--- config.mk ---
export PLATFORM = ihp-sg13g2
export DESIGN_NAME = rs_syndrome_collector
export DESIGN_NICKNAME = d
export VERILOG_FILES = /design/src/rtl/gf_pkg.sv /design/src/rtl/rs_synd_fifo.sv /design/src/rtl/rs_syndrome_collector.sv
export SDC_FILE = /design/constraint.sdc
export NUM_CORES = 1
export LEC_CHECK = 0
export BUFFER_PORTS_ARGS = -buffer_cell sg13g2_buf_2
export CAP_MARGIN = 40
export CORE_UTILIZATION = 57
export CTS_BUF_LIST = sg13g2_buf_4 sg13g2_buf_8
export CTS_CLUSTER_SIZE = 4
export DETAILED_ROUTE_END_ITERATION = 10
export PLACE_DENSITY_LB_ADDON = 0.2
export SLEW_MARGIN = 20
export SYNTH_ARGS = -nofsm -noshare
export SYNTH_HDL_FRONTEND = slang
export SYNTH_SLANG_ARGS = --single-unit
--- constraint.sdc ---
create_clock -name aclk -period 1.5 [get_ports aclk]
set_clock_uncertainty 0.15 [all_clocks]
set_input_delay 0.225 -clock aclk [delete_from_list [all_inputs] [get_ports aclk]]
set_output_delay 0.225 -clock aclk [all_outputs]
set_load 0.01 [all_outputs]
--- src/rtl/gf_pkg.sv ---
// Shared GF(2^m) Reed-Solomon constants and the syndrome-set type used by the
// syndrome units, this collector and the key-equation solver.
package gf_pkg;

    localparam int ROOTS_NUM  = 8;
    localparam int SYMB_WIDTH = 8;

    typedef logic [ROOTS_NUM-1:0][SYMB_WIDTH-1:0] synd_vec_t;

    typedef enum logic [1:0] {
        OCC_EMPTY,
        OCC_PART,
        OCC_FULL
    } occ_state_t;

    function automatic logic synd_nonzero(input synd_vec_t s);
        return |s;
    endfunction

endpackage

--- src/rtl/rs_synd_fifo.sv ---
// Generic synchronous FIFO with registered storage, wrap-around pointers and
// an occupancy count. Push while full is ignored unless a pop happens on the same edge.
module rs_synd_fifo #(
    parameter int DEPTH = 2,
    parameter int WIDTH = 8,
    localparam int PTR_W = (DEPTH > 1) ? $clog2(DEPTH) : 1,
    localparam int CNT_W = $clog2(DEPTH + 1)
) (
    input  logic             aclk,
    input  logic             areset,
    input  logic             push,
    input  logic [WIDTH-1:0] push_data,
    input  logic             pop,
    output logic [WIDTH-1:0] pop_data,
    output logic             full,
    output logic             empty,
    output logic [CNT_W-1:0] count
);

    logic [WIDTH-1:0] mem [DEPTH];
    logic [PTR_W-1:0] wr_ptr;
    logic [PTR_W-1:0] rd_ptr;
    logic             do_push;
    logic             do_pop;

    assign full     = (count == CNT_W'(DEPTH));
    assign empty    = (count == '0);
    assign do_pop   = pop & ~empty;
    assign do_push  = push & (~full | do_pop);
    assign pop_data = mem[rd_ptr];

    // When full, a same-edge pop frees the slot at rd_ptr, which equals wr_ptr.
    always_ff @(posedge aclk) begin
        if (areset) begin
            wr_ptr <= '0;
            rd_ptr <= '0;
            count  <= '0;
        end else begin
            if (do_push) begin
                mem[wr_ptr] <= push_data;
                wr_ptr      <= wr_ptr + 1'b1;
            end
            if (do_pop) begin
                rd_ptr <= rd_ptr + 1'b1;
            end
            case ({do_push, do_pop})
                2'b10:   count <= count + 1'b1;
                2'b01:   count <= count - 1'b1;
                default: count <= count;
            endcase
        end
    end

endmodule

--- src/rtl/rs_syndrome_collector.sv ---
// Captures the syndrome set on each codeword's tlast beat, tags it with a
// non-zero flag, and buffers it for the key-equation solver on a valid/ready stream.
module rs_syndrome_collector
    import gf_pkg::*;
#(
    parameter int ROOTS_NUM  = gf_pkg::ROOTS_NUM,
    parameter int SYMB_WIDTH = gf_pkg::SYMB_WIDTH,
    parameter int BUF_DEPTH  = 2
) (
    input  logic                                 aclk,
    input  logic                                 areset,
    input  logic                                 s_tvalid,
    input  logic                                 s_tlast,
    input  logic [ROOTS_NUM-1:0][SYMB_WIDTH-1:0] syndromes_i,
    output logic                                 m_tvalid,
    input  logic                                 m_tready,
    output logic [ROOTS_NUM-1:0][SYMB_WIDTH-1:0] m_tdata,
    output logic                                 m_err_det,
    output logic                                 overflow
);

    localparam int DATA_W = ROOTS_NUM * SYMB_WIDTH;
    localparam int CNT_W  = $clog2(BUF_DEPTH + 1);

    logic              wr_req;
    logic              rd;
    logic              err_bit;
    logic              fifo_push;
    logic [DATA_W:0]   fifo_head;
    logic              fifo_full;
    logic              fifo_empty;
    logic [CNT_W-1:0]  fifo_count;
    occ_state_t        occ;

    assign wr_req  = s_tvalid & s_tlast;
    assign rd      = m_tvalid & m_tready;
    assign err_bit = |syndromes_i;

    always_comb begin
        occ = OCC_PART;
        if (fifo_count == '0) begin
            occ = OCC_EMPTY;
        end else if (fifo_count == CNT_W'(BUF_DEPTH)) begin
            occ = OCC_FULL;
        end
    end

    // A full buffer only accepts a new set when the head leaves on the same edge.
    assign fifo_push = wr_req & (~fifo_full | rd);

    rs_synd_fifo #(
        .DEPTH (BUF_DEPTH),
        .WIDTH (DATA_W + 1)
    ) u_fifo (
        .aclk      (aclk),
        .areset    (areset),
        .push      (fifo_push),
        .push_data ({syndromes_i, err_bit}),
        .pop       (rd),
        .pop_data  (fifo_head),
        .full      (fifo_full),
        .empty     (fifo_empty),
        .count     (fifo_count)
    );

    always_ff @(posedge aclk) begin
        if (areset) begin
            overflow <= 1'b0;
        end else if (wr_req && occ == OCC_FULL && !rd) begin
            overflow <= 1'b1;
        end
    end

    // Head is masked while empty so stale or uninitialised storage never shows.
    assign m_tvalid  = ~fifo_empty;
    assign m_tdata   = m_tvalid ? fifo_head[DATA_W:1] : '0;
    assign m_err_det = m_tvalid & fifo_head[0];

endmodule

# [Yosys cells after proc, flatten, opt, wreduce, memory -nomap -nowiden]
# Memories as Yosys holds them, arrays and structs flattened. A register that Yosys moved wholly into a read port is not among the register bits.
# Cells that the tools add are included.
[totals] word_cells=38 mem_count=1 ram_bits=130 ff_bits=5 in_bits=69
[mem_list] memory="u_fifo.mem" words=2 word_bits=65 read_ports=1 rd_clocked_by_memory_dff=1 write_ports=1 line_no="rs_synd_fifo.sv:20" rtl="logic [WIDTH-1:0] mem [DEPTH];"
[classes] n_eq_ne=4 reduce_logical=6 muxes=9 n_bitwise=10 add_sub_neg=4
[ops] operator="two-way mux 64 bit" count=1
[ops] operator="OR reduction 64 bit" count=1
[ops] operator="AND 1 bit" count=6
[ops] operator="equality test 2 bit (second input constant)" count=3
[ops] operator="two-way mux 1 bit" count=5
[ops] operator="two-way mux 2 bit" count=2
[ops] operator="case mux 2 bit (2 select lines)" count=1
[ops] operator="adder 1 bit (second input constant)" count=2
[ops] operator="adder 2 x 1 -> 2 bit (second input constant)" count=1
[ops] operator="equality test 2 x 1 -> 1 bit (second input constant)" count=1
[ops] operator="logical AND 1 bit" count=2
[ops] operator="zero test 2 bit" count=1
[ops] operator="inverter 1 bit" count=2
[ops] operator="bitwise OR 1 bit" count=2
[ops] operator="nonzero test 2 bit" count=1
[ops] operator="subtractor 2 x 1 -> 2 bit (second input constant)" count=1
[ops] operator="zero test 1 bit" count=1

# [Logic depth before layout (Yosys ltp)]
# Gate-level depths: netlist of the first run.
[logic_depth] ltp_word=9 ltp_mapped=8 ltp_nobuf=4

# [Hierarchy]
# Synthesis of the first run repeated with hierarchy kept, for this count alone.
[hier_totals] hier_cells=485 hier_area_um2=11864.4
[by_module_without_submodules] module="rs_synd_fifo" instances=1 cells_each=381 seq_area_each_um2=6613.5 area_each_um2=10766.6
[by_module_without_submodules] module="rs_syndrome_collector" instances=1 cells_each=104 seq_area_each_um2=49.0 area_each_um2=1097.7

# [Worst setup path after synthesis of the first run]
# Ideal clock, no wire load.
[synth_path] path_type="flip-flop to flip-flop" startpoint="register u_fifo.count[0]" endpoint="memory u_fifo.mem[1][14] (netlist name)" path_stages_with_launch=8 setup_ns=0.122 t_arrival_ns=0.971 slack_ns=0.257 synth_period_minus_slack_ns=1.243 path_buffers=3 path_cell_list="dfrbpq_1 nand2b_2 o21ai_1 or3_1 buf_8 buf_16 buf_16 mux2_1"
[synth_between] elab_chain_cells=9 elab_cells_between_ends=13 cone_classes="1 x eq/ne; 3 x mux; 8 x bitwise; 1 x reduce/logical"
[synth_lines] item="start: declaration" line_no="rs_synd_fifo.sv:17" rtl="output logic [CNT_W-1:0] count"
[synth_lines] item="start signal: assignment" line_no="rs_synd_fifo.sv:47" rtl="2'b10: count <= count + 1'b1;"
[synth_lines] item="start signal: assignment" line_no="rs_synd_fifo.sv:48" rtl="2'b01: count <= count - 1'b1;"
[synth_lines] item="start signal: assignment" line_no="rs_synd_fifo.sv:49" rtl="default: count <= count;"
[synth_lines] item="zero test 2 bit" line_no="rs_synd_fifo.sv:27" rtl="assign empty = (count == '0);"
[synth_lines] item="inverter 1 bit" line_no="rs_synd_fifo.sv:28, rs_syndrome_collector.sv:75"
[synth_lines] item="AND 1 bit" line_no="rs_syndrome_collector.sv:36" rtl="assign rd = m_tvalid & m_tready;"
[synth_lines] item="bitwise OR 1 bit / AND 1 bit (equally long branches)" line_no="rs_syndrome_collector.sv:49, rs_synd_fifo.sv:28"
[synth_lines] item="AND 1 bit / bitwise OR 1 bit (equally long branches)" line_no="rs_syndrome_collector.sv:49, rs_synd_fifo.sv:29"
[synth_lines] item="AND 1 bit (*)" line_no="rs_synd_fifo.sv:29" rtl="assign do_push = push & (~full | do_pop);"
[synth_lines] item="two-way mux 1 bit (*)" line_no="rs_synd_fifo.sv:39" rtl="if (do_push) begin"
[synth_lines] item="two-way mux 1 bit (*)" line_no="rs_synd_fifo.sv:34" rtl="if (areset) begin"
[synth_lines] item="two-way mux 1 bit (implied by the code) (*)" line_no="rs_synd_fifo.sv:40" rtl="mem[wr_ptr] <= push_data;"
[synth_lines] item="end: declaration" line_no="rs_synd_fifo.sv:20"
# Mark *: on every way between the ends. The rest lies on a longest branch, timed or not.

==> results of run 1 <==
-- what timing repair did --
action,in CTS,in global routing
hold buffers,65,0
setup buffers,3,9
pin swaps,1,12
resized for setup,26,56
endpoints found under the hold margin,130,0
setup endpoints to repair,68,107
-- metrics by stage --
stage,hold WS [ps],util (%),instances
2_1_floorplan,149,-,688
3_3_place_gp,144,69.9,851
3_5_place_dp,160,69.9,853
4_1_cts,58.4,81.8,978
5_1_grt,80.6,84.0,986
6_report,89.8,84.0,986
-- sequential cells by signal, indices dropped and copies added (netlist names), named ones only --
signal,flops
u_fifo.count,2
u_fifo.wr_ptr,1
u_fifo.rd_ptr,1
u_fifo.mem,130
overflow,1
-- cell families (layout without fill, tap and decap cells) --
| logic type | count (synthesis) | in the layout |
|---|---|---|
| AO/OA/AOI/OAI | 69 | 69 |
| XOR/XNOR | 2 | 2 |
| multiplexers | 130 | 130 |
| flip-flops | 136 | 136 |
| AND/OR/NAND/NOR | 172 | 172 |
| other | 1 | 136 |
| buffers and inverters | 43 | 341 |
-- power by group through the flow --
stage / Clock [mW] / Sequential, mW / Combinational [mW]
final: 3.62 / 6.44 / 1.45
after global routing: 3.82 / 6.51 / 1.58
after CTS: 3.63 / 6.44 / 1.34
after detailed placement: 0 / 6.47 / 1.20
after global placement: 0 / 6.42 / 1.16
after floorplan: 0 / 6.34 / 0.859
-- final cells by class --
type / instances / area share [%]
Multi-Input combinational cell: 373 / 27.6
Tie cell: 136 / 5.85
Inverter: 4 / 0.129
Timing Repair Buffer: 280 / 19.7
Clock inverter: 8 / 0.258
Clock buffer: 49 / 6.85
Sequential cell: 136 / 39.5
-- worst max-delay path, cell delays in order, from the launching register on --
cell	delay, ps
dfrbpq_2	240
buf_8	120
buf_16	80
buf_16	70
nand2b_1	120
a21oi_2	110
buf_2	110
-- placed cells by master, fill, tap and decap left out, types with 5 or more instances in the layout --
cell	n
a21oi_2	17
dfrbpq_1	133
a21oi_1	51
nor4_2	5
buf_8	61
inv_1	12
nand2b_1	64
dlygate4sd3_1	65
nor4_1	12
buf_2	161
nand2_1	68
buf_4	9
mux2_1	130
tiehi	136
buf_1	29
nor2_1	7
-- routing by layer --
metal / wire length, um / up-vias / global-route usage, %
Metal4: 705 / 0 / 0.126
Metal2: 15600 / 2515 / 29.9
Metal5: 0 / - / 0
Metal1: - / 2745 / -
Metal3: 10600 / 117 / 16.0
-- final timing paths --
kind | from | endpoint | slack, ps | depth (start not counted)
worst max-delay path | register | m_tdata[17] | -20 | 6
worst min-delay path | m_tready | overflow | 90 | 4
worst max register to register | u_fifo.count[0] | u_fifo.mem[0][50] | 50 | 7
worst min register to register | u_fifo.mem[0][11] | u_fifo.mem[0][11] | 170 | 1
==> results.md, run 1 <==
* CTS Root Cell: buf_8
* Peak clock frequency supported by timing at 0.660 GHz
* Area used by multi-input combinational logic at 4660 um^2
* Initial DRC count at 344
* Dominant register cell in the synthesized netlist: dfrbpq_1
* Via/cell ratio at 5.45
* Average detailed-routed wire length per instance at 27.3 um
* Gpl congestion at 0.527
* Leakage component of the power at 366 nW
* Antenna violations before repair at 0
* Number of warning messages in the yosys log at 1
* Worst min-delay path category: input pin to register
* Final-layout fill cell count at 662
* Share of total power consumed by net switching at 18.5%
* Via count at 5,377
* Category of the worst setup path capture point: primary output
* Tap cell count at 0
* Cells taking the most area after synthesis: dfrbpq_1, mux2_1, a21oi_1, nand2b_1, nand2_1
* Compound-gate portion of the synthesized area at 5.28%
* Setup repair after global routing missed its margin: yes
* Die Footprint at 32,100 um^2
* Max-slew violation count at 0
* DRC violations left at 0
* Share of the cycle needed by the critical path after routing at 101%
* Insertion delay to the later sink of the worst-skew pair at 300 ps
* Min cycle time layout at 1520 ps
* Clock tree from TritonCTS: built
* Proportion of synthesized area in mux cells at 19.9%
* Via count of the first global-routing pass at 5,697
* Status: finished with violations
* Setup slack at placement at -190 ps
* Total power at 11.5 mW
* Proportion of layout cells with a drive suffix above 1 at 26.9%
* HPWL after detailed placement at 18.8 mm
* CTS Sinks at 136
* Required time at the worst-slack endpoint at 1120 ps
* Library cell occupying the most area in the post-synthesis netlist: dfrbpq_1
* Tightest slew margin relative to the limit at 88.7%
* Total grt overflow at 0
* Actual transition at the worst max-transition pin at 283 ps
* All-layer global routing usage at 11.1%
* Sequential cell fraction of total power at 56.0%
* Final net count at 1,049
* Switching pwr at 2.13 mW
* Cells after Synth at 553
* Wire length of the first global-routing pass at 40.3 mm
* Critical Setup Path Class: register to primary output
* Synth top area share at 56.2%
* Cell area reported after detailed placement at 14,000 um^2
* Final setup violation count at 1
* Number of buffers between clock root and the deepest sink at 3
* Largest net degree at the start of global routing at 17
* Sequential-to-total area share from yosys stat at 56.2%
* Clock power frac at 31.4%
* Leading cell types by count after synthesis: dfrbpq_1, mux2_1, a21oi_1, nand2_1, nand2b_1
* Most frequent cell after synthesis: dfrbpq_1
* Number of library cell types mapped by synthesis at 24
* Smallest setup slack after layout at -15.4 ps
* Summed negative setup slack over all endpoints at -15.4 ps
* Int Power at 9.38 mW
* Dominant combinational cell family by area after synthesis: multiplexers
* Pins over their fanout limit at 1
* Final wirelength at 26.9 mm
* I/O pin total at 136
* Signal arrival time at the worst endpoint at 1140 ps
* Number of storage elements in the synthesis netlist at 136
* Area growth from synthesis to layout at 42.2%
* Largest fanout on the critical path at 7
* Mean post-synth cell area at 21.4 um^2
* Sequential cell area in the final layout at 6670 um^2
* Number of port buffers at 135
* Total standard cell area after synthesis at 11,900 um^2
* Count of max-cap constraint violations at 0
* Count of antenna-violating nets left after detailed routing at 0
* Number of CTS-inserted buffers at 49
* Comb power frac at 12.6%
* Die outline height at 179 um
* Maximum vdd ir drop at 5.96 mV
* Number of core rows at 37
* Final hold vios at 0
* Violations in the final reports: fanout limit, setup timing
* Total non-filler cell area in the finished layout at 16,900 um^2
* Number of diodes added for antenna fixing at 0
* Xor/xnor share of the synthesized area at 0.245%
* Starting utilization of the core area at 59.1%
* Power per cell area at 682 nW/um^2
* Core ar. at 20,100 um^2
* H-tree level count at 5
* Simple-gate share of the synthesized area at 12.6%
* Die extent in x at 179 um
* Clock edge transition at the registers on the reported setup and hold paths at 20 ps
* Worst setup SP type: register
* Initial DRT Pass Iterations at 4
(Power assumes the default switching activity.)
==> inputs of run 2 (changes only) <==
--- a/config.mk
+++ b/config.mk
@@ -7,7 +7,7 @@
 export LEC_CHECK = 0
 export BUFFER_PORTS_ARGS = -buffer_cell sg13g2_buf_2
 export CAP_MARGIN = 40
-export CORE_UTILIZATION = 57
+export CORE_UTILIZATION = 55
 export CTS_BUF_LIST = sg13g2_buf_4 sg13g2_buf_8
 export CTS_CLUSTER_SIZE = 4
 export DETAILED_ROUTE_END_ITERATION = 10
==> constraint.sdc (replaced) <==
create_clock -name aclk -period 1.61 [get_ports aclk]
set_clock_uncertainty 0.15 [all_clocks]
set_input_delay 0.2415 -clock aclk [delete_from_list [all_inputs] [get_ports aclk]]
set_output_delay 0.2415 -clock aclk [all_outputs]
set_load 0.01 [all_outputs]
==> results.md, run 2 (synthesized netlist as in run 1, its figures left out) <==
* Max-slew violation count at 0 (unchanged)
* Number of CTS-inserted buffers at 49 (unchanged)
* Top routing layer used: Metal4 (unchanged)
* Status: finished with violations (unchanged)
* Worst min-delay path category: input pin to register (unchanged)
* Power per cell area at 656 nW/um^2 (was 682 nW/um^2)
* Area growth from synthesis to layout at 35.8% (was 42.2%)
* Final-layout fill cell count at 836 (was 662)
* Number of diodes added for antenna fixing at 0 (unchanged)
* Sequential cell fraction of total power at 56.7% (was 56.0%)
* Share of the cycle needed by the critical path after routing at 97.2%
* Cell area reported after detailed placement at 14,000 um^2 (about the same)
* Inst Count DP at 849 (was 853)
* Share of total power consumed by net switching at 18.0% (was 18.5%)
* All-layer global routing usage at 10.1% (was 11.1%)
* Insertion delay to the later sink of the worst-skew pair at 300 ps (about the same)
* DRC violations left at 0 (unchanged)
* Clock tree from TritonCTS: built (unchanged)
* Actual transition at the worst max-transition pin at 392 ps (was 283 ps)
* Pins over their fanout limit at 1 (unchanged)
* Category of the worst setup path capture point: register (was primary output)
* Largest net degree at the start of global routing at 17 (unchanged)
* Largest fanout on the critical path at 3 (was 7)
* Worst Hold Slack at 12.6 ps (was 89.8 ps)
* Via/cell ratio at 5.30 (was 5.45)
* HPWL after detailed placement at 18.5 mm (was 18.8 mm)
* Die extent in x at 182 um (was 179 um)
* Initial DRT Pass Iterations at 4 (unchanged)
* Switching pwr at 1.90 mW (was 2.13 mW)
* Most flops, register: u_fifo.mem (unchanged)
* Required time at the worst-slack endpoint at 1650 ps (was 1120 ps)
* Final net count at 1,021 (was 1,049)
* Int Power at 8.66 mW (was 9.38 mW)
* Signal arrival time at the worst endpoint at 1600 ps (was 1140 ps)
* Final wirelength at 25.0 mm (was 26.9 mm)
* Via count at 5,073 (was 5,377)
* Via count of the first global-routing pass at 5,501 (was 5,697)
* Maximum vdd ir drop at 8.07 mV (was 5.96 mV)
* Die outline height at 182 um (was 179 um)
* Number of port buffers at 135 (unchanged)
* Non-filler cells, final at 958 (was 986)
* Core ar. at 21,000 um^2 (was 20,100 um^2)
* Average detailed-routed wire length per instance at 26.1 um (was 27.3 um)
* Gpl congestion at 0.537 (was 0.527)
* Sequential cell area in the final layout at 6670 um^2 (unchanged)
* Final hold vios at 0 (unchanged)
* Tightest slew margin relative to the limit at 84.4% (was 88.7%)
* Total non-filler cell area in the finished layout at 16,100 um^2 (was 16,900 um^2)
* Metal3 WL post-DR at 10.3 mm (was 10.6 mm)
* Proportion of layout cells with a drive suffix above 1 at 24.0% (was 26.9%)
* Critical Setup Path Class: input pin to register (was register to primary output)
* Count of max-cap constraint violations at 0 (unchanged)
* Total power at 10.6 mW (was 11.5 mW)
* Area used by multi-input combinational logic at 4560 um^2 (was 4660 um^2)
* Number of core rows at 38 (was 37)
* Wire length of the first global-routing pass at 37.9 mm (was 40.3 mm)
* Starting utilization of the core area at 56.4% (was 59.1%)
* Buffer count from post-CTS setup fixing at 0 (was 3)
* I/O pin total at 136 (unchanged)
* Largest registers: u_fifo.mem (130), u_fifo.count (2) (unchanged)
* Total grt overflow at 0 (unchanged)
* Summed negative setup slack over all endpoints at 0 ps (was -15.4 ps)
* Clock power frac at 31.7% (was 31.4%)
* Worst setup SP type: input pin (was register)
* CTS Sinks at 136 (unchanged)
* Tap cell count at 0 (unchanged)
* Total routed wire length on the Metal2 layer at 14.2 mm (was 15.6 mm)
* Antenna violations before repair at 0 (unchanged)
* Leakage component of the power at 443 nW (was 366 nW)
* Peak clock frequency supported by timing at 0.639 GHz
* Clock edge transition at the registers on the reported setup and hold paths at 30 ps (was 20 ps)
* H-tree level count at 5 (unchanged)
* Metal4 Wirelength at 522 um (was 705 um)
* Die Footprint at 33,100 um^2 (was 32,100 um^2)
* Initial DRC count at 237 (was 344)
* Number of buffers between clock root and the deepest sink at 3 (unchanged)
* Violations in the final reports: fanout limit (was fanout limit, setup timing)
* Final setup violation count at 0 (was 1)
* Number of cell instances on the worst register-to-register path at 6 (was 7)
* Min cycle time layout at 1570 ps
* Count of antenna-violating nets left after detailed routing at 0 (unchanged)
* CTS Root Cell: buf_8 (unchanged)
* Comb power frac at 11.6% (was 12.6%)
* Most common cell after layout, fill and taps aside: buf_2 (unchanged)
* Leading cell types in the layout, fill and taps excluded: buf_2, tiehi, dfrbpq_1 (unchanged)
* Setup repair after global routing missed its margin: no (was yes)
* Worst hold stages at 2 (was 4)
* Number of flip-flops in the largest register at 130 (unchanged)
run 2: cell types whose count changed in the layout (fill, tap and decap cells not counted), sizes merged:
cell / delta
buf: -15
dlygate4sd3: -13
run 2: path summary, 6_finish.rpt:
kind	end	from	slack, ps
min reg2reg	overflow	overflow	160
max	u_fifo.mem[0][0]	syndromes_i[7]	40
min	u_fifo.mem[1][2]	syndromes_i[1]	10
max reg2reg	u_fifo.mem[1][33]	u_fifo.count[0]	100
run 2: area by class of cell:
cell class / count / area share [%]
clock inverters: 8 / 0.270
inverters: 4 / 0.135
clock buffers: 49 / 7.17
tie cells: 136 / 6.13
flip-flops and latches: 136 / 41.4
repair buffers: 252 / 16.6
multi-input cells: 373 / 28.3
run 2: layer usage:
metal | GRT usage (%) | vias up
Metal1 | - | 2696
Metal2 | 26.5 | 2307
Metal3 | 15.1 | 70
Metal4 | 0.136 | 0
Metal5 | 0 | -
run 2: worst max-delay path, cell delays in order:
cell and delay [ps]:
dlygate4sd3_1 370, buf_2 90, nor4_1 350, nand4_1 220, or4_1 210, mux2_1 120
run 2: what timing repair did:
action	in CTS	in global routing
endpoints found under the hold margin	76	5
setup endpoints to repair	49	53
pin swaps	0	1
hold buffers	48	4
resized for setup	7	17
run 2: metrics by stage:
step / utilization [%] / setup WS, ps
finish: 76.6 / 44.7
floorplan: - / 367
global route: 76.6 / 0.694
detailed placement: 66.5 / 42.3
global placement: 66.5 / 61.2
CTS: 76.0 / 4.45
run 2: power groups by stage:
stage / clock (mW) / sequential [mW] / combinational [mW]
2_1_floorplan: 0 / 5.90 / 0.800
3_3_place_gp: 0 / 5.99 / 1.08
3_5_place_dp: 0 / 6.02 / 1.11
4_1_cts: 3.37 / 6.00 / 1.20
5_1_grt: 3.54 / 6.05 / 1.35
6_report: 3.35 / 5.99 / 1.23
